--- src/rtl/pb_io_pkg.sv ---
`default_nettype none
// ============================================================================
// Module   : pb_io_pkg
// Brief    : Shared port addresses and interrupt state type for PicoBlaze I/O.
// Revision : 1.0
// ============================================================================
package pb_io_pkg;

    localparam logic [7:0] c_addr_data = 8'h00;
    localparam logic [7:0] c_addr_edge = 8'h01;
    localparam logic [7:0] c_addr_mask = 8'h02;

    typedef enum logic [1:0] {
        ST_IDLE     = 2'b00,
        ST_PEND     = 2'b01,
        ST_WAIT_CLR = 2'b10
    } irq_state_t;

endpackage
`default_nettype wire

--- src/rtl/switch_debounce.sv ---
`default_nettype none
// ============================================================================
// Module   : switch_debounce
// Brief    : One-bit 2-flop synchroniser plus stable-level debounce counter.
// Revision : 1.0
// ============================================================================
module switch_debounce #(
    parameter int DEB_CYCLES = 50000
) (
    input  logic CLK1,
    input  logic arst_n,
    input  logic sw,
    output logic stable,
    output logic rise
);

    localparam int              c_cw   = $clog2(DEB_CYCLES);
    localparam logic [c_cw-1:0] c_last = c_cw'(DEB_CYCLES - 1);

    logic            r_meta;
    logic            r_sync;
    logic            r_stable;
    logic [c_cw-1:0] r_cnt;
    logic            w_accept;

    // Accept on the cycle the counter has already seen DEB_CYCLES-1 differing samples.
    assign w_accept = (r_sync != r_stable) && (r_cnt == c_last);
    assign rise     = w_accept && r_sync;
    assign stable   = r_stable;

    always_ff @(posedge CLK1 or negedge arst_n) begin
        if (!arst_n) begin
            r_meta   <= 1'b0;
            r_sync   <= 1'b0;
            r_stable <= 1'b0;
            r_cnt    <= '0;
        end else begin
            r_meta <= sw;
            r_sync <= r_meta;
            if (r_sync == r_stable) begin
                r_cnt <= '0;
            end else if (w_accept) begin
                r_stable <= r_sync;
                r_cnt    <= '0;
            end else begin
                r_cnt <= r_cnt + 1'b1;
            end
        end
    end

endmodule
`default_nettype wire

--- src/rtl/pb_switch_input_port.sv ---
`default_nettype none
// ============================================================================
// Module   : pb_switch_input_port
// Brief    : Debounced switch input port with edge capture, mask and interrupt.
// Revision : 1.0
// ============================================================================
module pb_switch_input_port
    import pb_io_pkg::*;
#(
    parameter int         N          = 8,
    parameter int         DEB_CYCLES = 50000,
    parameter logic [7:0] ADDR_DATA  = c_addr_data,
    parameter logic [7:0] ADDR_EDGE  = c_addr_edge,
    parameter logic [7:0] ADDR_MASK  = c_addr_mask
) (
    input  logic         CLK1,
    input  logic         arst_n,
    input  logic [N-1:0] sw,
    input  logic [7:0]   port_id,
    input  logic         read_strobe,
    input  logic         write_strobe,
    input  logic [7:0]   out_port,
    output logic [7:0]   in_port,
    output logic         interrupt,
    input  logic         interrupt_ack
);

    logic [7:0] w_stable;
    logic [7:0] w_rise;
    logic [7:0] w_edge_clr;
    logic [7:0] w_rd_data;
    logic       w_req;

    logic [7:0] r_edge;
    logic [7:0] r_mask;
    logic [7:0] r_in_port;
    logic       r_interrupt;
    irq_state_t r_state;

    for (genvar i = 0; i < 8; i++) begin : g_bit
        if (i < N) begin : g_sw
            switch_debounce #(
                .DEB_CYCLES (DEB_CYCLES)
            ) u_deb (
                .CLK1   (CLK1),
                .arst_n (arst_n),
                .sw     (sw[i]),
                .stable (w_stable[i]),
                .rise   (w_rise[i])
            );
        end else begin : g_pad
            assign w_stable[i] = 1'b0;
            assign w_rise[i]   = 1'b0;
        end
    end

    // Only the bits the processor actually received are cleared.
    assign w_edge_clr = (read_strobe && (port_id == ADDR_EDGE)) ? r_in_port : 8'h00;
    assign w_req      = |(r_edge & r_mask);

    always_comb begin
        w_rd_data = 8'h00;
        if (port_id == ADDR_DATA) begin
            w_rd_data = w_stable;
        end else if (port_id == ADDR_EDGE) begin
            w_rd_data = r_edge;
        end else if (port_id == ADDR_MASK) begin
            w_rd_data = r_mask;
        end
    end

    always_ff @(posedge CLK1 or negedge arst_n) begin
        if (!arst_n) begin
            r_edge    <= 8'h00;
            r_mask    <= 8'h00;
            r_in_port <= 8'h00;
        end else begin
            r_edge    <= (r_edge & ~w_edge_clr) | w_rise;
            r_in_port <= w_rd_data;
            if (write_strobe && (port_id == ADDR_MASK)) begin
                r_mask <= out_port;
            end
        end
    end

    // WAIT_CLR holds off a fresh request until the serviced edge has been read away.
    always_ff @(posedge CLK1 or negedge arst_n) begin
        if (!arst_n) begin
            r_state     <= ST_IDLE;
            r_interrupt <= 1'b0;
        end else begin
            case (r_state)
                ST_IDLE: begin
                    if (w_req) begin
                        r_state     <= ST_PEND;
                        r_interrupt <= 1'b1;
                    end
                end
                ST_PEND: begin
                    if (interrupt_ack) begin
                        r_state     <= ST_WAIT_CLR;
                        r_interrupt <= 1'b0;
                    end
                end
                ST_WAIT_CLR: begin
                    if (!w_req) begin
                        r_state <= ST_IDLE;
                    end
                end
                default: begin
                    r_state     <= ST_IDLE;
                    r_interrupt <= 1'b0;
                end
            endcase
        end
    end

    assign in_port   = r_in_port;
    assign interrupt = r_interrupt;

endmodule
`default_nettype wire

--- config.mk ---
export PLATFORM = ihp-sg13g2
export DESIGN_NAME = pb_switch_input_port
export DESIGN_NICKNAME = d
export VERILOG_FILES = /design/src/rtl/pb_io_pkg.sv /design/src/rtl/switch_debounce.sv /design/src/rtl/pb_switch_input_port.sv
export SDC_FILE = /design/constraint.sdc
export NUM_CORES = 1
export LEC_CHECK = 0
export ABC_AREA = 1
export ABC_CLOCK_PERIOD_IN_PS = 2530
export BUFFER_PORTS_ARGS = -buffer_cell sg13g2_buf_2
export CORE_MARGIN = 30
export CORE_UTILIZATION = 40
export DETAILED_ROUTE_END_ITERATION = 7
export SYNTH_ARGS = -nofsm -noshare
export SYNTH_HDL_FRONTEND = slang
export SYNTH_SLANG_ARGS = --single-unit
export TNS_END_PERCENT = 1
--- constraint.sdc ---
create_clock -name CLK1 -period 2.53 [get_ports CLK1]
set_clock_uncertainty 0.1 [all_clocks]
set_input_delay 0.1265 -clock CLK1 [delete_from_list [all_inputs] [get_ports CLK1]]
set_output_delay 0.1265 -clock CLK1 [all_outputs]
set_load 0.01 [all_outputs]
==> run_results.csv <==
group,metric,value,unit
run,max_cap_viol_count,0,
cts,cts_resized,0,
layout,nets,1009,
sta,rsz0062_at_grt,"no",
run_status,violations,"max-fanout violations",
setup_path,criticalPathCategory,"reg -> reg",
placement,dp_worst_setup_slack,0.904,ns
setup_path,worstPathRequired,2.69,ns
run_status,status,"finished, violations left",
grt,grt_pass1_vias,5963,
die,start_util,0.409,
power_and_ir_drop,leakage,1230,nW
route,wl,21500,microns
sta,tightest_slew,0.340,ns
die,fp.coreArea,0.0349,sq mm
setup_path,cp_slowest_cell,"nand4_1",
setup_path,cp_max_fo,5,
die,die_y,249,microns
grt,grt_max_degree,17,
synth,synthCells,842,
grt,grtUsageTotal,0.0477,
sta,min_period,1.64,ns
die,io_pins,38,
sta,finalHoldViolCount,0,
layout,num-fill-cells,1999,
power_and_ir_drop,p_total,0.00685,W
sta,drv_fanout,1,
setup_path,cpPeakStageDelay,0.25,ns
min_path,whs_path_depth,4,
sta,period_share,0.650,
setup_path,path_cells,"nand3_1, nor2b_2, nand4_1, nor3_2, nand4_1, nor4_1, nor2_1, nor2_1",
die,die_w,249,microns
layout,final_core_util,0.479,
layout,antenna_cells,0,
route,drtIter0Drc,291,
placement,place_congestion,0.479,
route,drc,0,
sta,fmax,0.608,GHz
setup_path,ff2ff_setup_slack,0.89,ns
route,dr.pass1.iters,4,
cts,cts_root_buf,"buf_8",
cts,clk_pin_slew,0.03,ns
synth,synthFlopType,"dfrbpq_1",
placement,portBuffers,37,
die,die_area,0.0618,sq mm
cts,insertion_delay,0.37,ns
synth,synth_most_common_cell,"dfrbpq_1",
setup_path,worstSetupEndpointType,"register",
synth,netlist.area_leader.share,0.616,
synth,yosysUniqueCellTypes,23,
cts,cts_tree,"done",
route,viasPerCell,5.76,
route,wl_metal4,354,microns
layout,area_growth,17.2,%
placement,place_hpwl,16100,microns
setup_path,setup.worst_path.start_class,"register",
sta,holdWs,0.0655,ns
synth,yosysSeqAreaShare,0.616,
route,ant_nets,0,
cts,htreeDepth,5,
grt,antenna_found_initial,0,
setup_path,reg2reg_from,"g_bit[4].g_sw.u_deb.r_cnt[0]",
min_path,min_path_type,"in -> reg",
sta,final.setup.tns,0,ns
synth,synth_commonest_cells,"dfrbpq_1, nor2_1, nor3_1, nand2_1, inv_1",
synth,ys_ff_latch,179,
min_path,worstHoldStart,"read_strobe",
sta,slew_headroom,0.864,
setup_path,worst-r2r-cell-count,8,
setup_path,cp_data_arrival_time,1.80,ns
sta,drv_slew,0,
cts,cts_buffers,49,
route,num_vias,5713,
route,wl_metal3,9050,microns
sta,setup_viol,0,
cts,cts.sinks,179,
route,drt-metal2-wl,12100,microns
min_path,whs_endpoint,"r_edge[3]",
setup_path,r2r-end,"g_bit[4].g_sw.u_deb.r_cnt[15]",
layout,drive_above_1_share,0.128,
die,rows,49,
synth,synth.net_count,871,
synth,synth.area.top_cells,"dfrbpq_1, nor2_1, nor3_1",
synth,avgSynthCellArea,16.9,sq um
power_and_ir_drop,peakVddDrop,16.6,mV
synth,yosys_warnings,1,
grt,grt_pass1_wl,35300,microns
synth,syn_area,0.0142,sq mm
cts,cts_max_path_buffers,3,
synth,synth_area_leader_cell,"dfrbpq_1",
die,taps,0,
grt,overflow,0,
sta,fin_ws,0.886,ns
route,wire_per_inst,21.7,microns
power_and_ir_drop,power_density,411,mW/mm^2
[worst max-delay path: cells and delay by family (launching register included)]
family | cells | cell delay [ns]
DFF | 1 | 0.20
and+or+nand+nor | 8 | 1.22
[worst max path at each step]
stage / cells past startpoint / endpoint / start / slack [ns]
after global routing: 8 / g_bit[4].g_sw.u_deb.r_cnt[15] / g_bit[4].g_sw.u_deb.r_cnt[0] / 0.67
after CTS: 8 / g_bit[7].g_sw.u_deb.r_cnt[15] / g_bit[7].g_sw.u_deb.r_cnt[0] / 0.88
after global placement: 12 / g_bit[1].g_sw.u_deb.r_cnt[15] / g_bit[1].g_sw.u_deb.r_cnt[0] / 0.95
after floorplan: 12 / g_bit[6].g_sw.u_deb.r_cnt[15] / g_bit[6].g_sw.u_deb.r_cnt[0] / 1.09
final: 8 / g_bit[4].g_sw.u_deb.r_cnt[15] / g_bit[4].g_sw.u_deb.r_cnt[0] / 0.89
after detailed placement: 8 / g_bit[7].g_sw.u_deb.r_cnt[15] / g_bit[7].g_sw.u_deb.r_cnt[0] / 0.90
[layer usage]
layer / GRT usage / part of all wire / vias to the layer above
Metal5: 0 / 0.00088 / -
Metal4: 0.00140 / 0.016 / 4
Metal3: 0.0763 / 0.42 / 76
Metal2: 0.117 / 0.56 / 2475
Metal1: - / - / 3158
[timing repair]
action	CTS	global route
endpoints found under the hold margin	24	0
endpoints found under the setup margin	0	0
setup buffers	0	0
hold buffers	18	0
[cell usage in the layout, fill, tap and decap left out, drive strengths merged]
cell type / instances
a21oi: 6
a221oi: 2
and2: 5
and3: 1
buf: 125
dfrbpq: 179
dlygate4sd3: 18
inv: 120
mux2: 8
nand2: 118
nand2b: 9
nand3: 39
nand4: 17
nor2: 156
nor2b: 24
nor3: 128
nor4: 13
o21ai: 13
xnor2: 2
xor2: 8
[kinds of logic (layout without fill, tap and decap cells)]
logic type / after synthesis / in the layout / share of synthesized area
and+or+nand+nor: 510 / 510 / 0.305
buffers and inverters: 114 / 263 / 0.0445
AOI/OAI and AO/OA: 21 / 21 / 0.0141
muxes: 8 / 8 / 0.0102
xor gates and xnor gates: 10 / 10 / 0.0102
DFF: 179 / 179 / 0.616
[metrics by stage]
stage | area (sq um) | std cells
final | 16700 | 991
after global routing | 16700 | 991
after CTS | 16700 | 991
after detailed placement | 14800 | 911
after global placement | 14800 | 911
after floorplan | 14200 | 842
[flip-flops by register name, indices dropped and copies added, names as in the netlist, 2 cells and up]
name                     cells
g_bit.g_sw.u_deb.r_cnt     128
g_bit.g_sw.u_deb.r_meta      8
g_bit.g_sw.u_deb.r_sync      8
g_bit.g_sw.u_deb.stable      8
in_port                      8
r_edge                       8
r_mask                       8
r_state                      2
[area by class of cell]
class / instances / area, sq um / area share
Multi-Input combinational cell: 549 / 4840 / 0.290
Clock inverter: 13 / 70.8 / 0.00424
Inverter: 107 / 582 / 0.0349
Clock buffer: 49 / 1500 / 0.0901
Timing Repair Buffer: 94 / 929 / 0.0556
Sequential cell: 179 / 8770 / 0.525
[report_power, final]
group / total (W) / switching, W / internal [W]
registers: 0.00391 / 0.0000247 / 0.00388
logic: 0.000169 / 0.000101 / 0.0000673
clock network: 0.00278 / 0.000888 / 0.00189
Note: power is estimated with default switching activity, not from simulation.
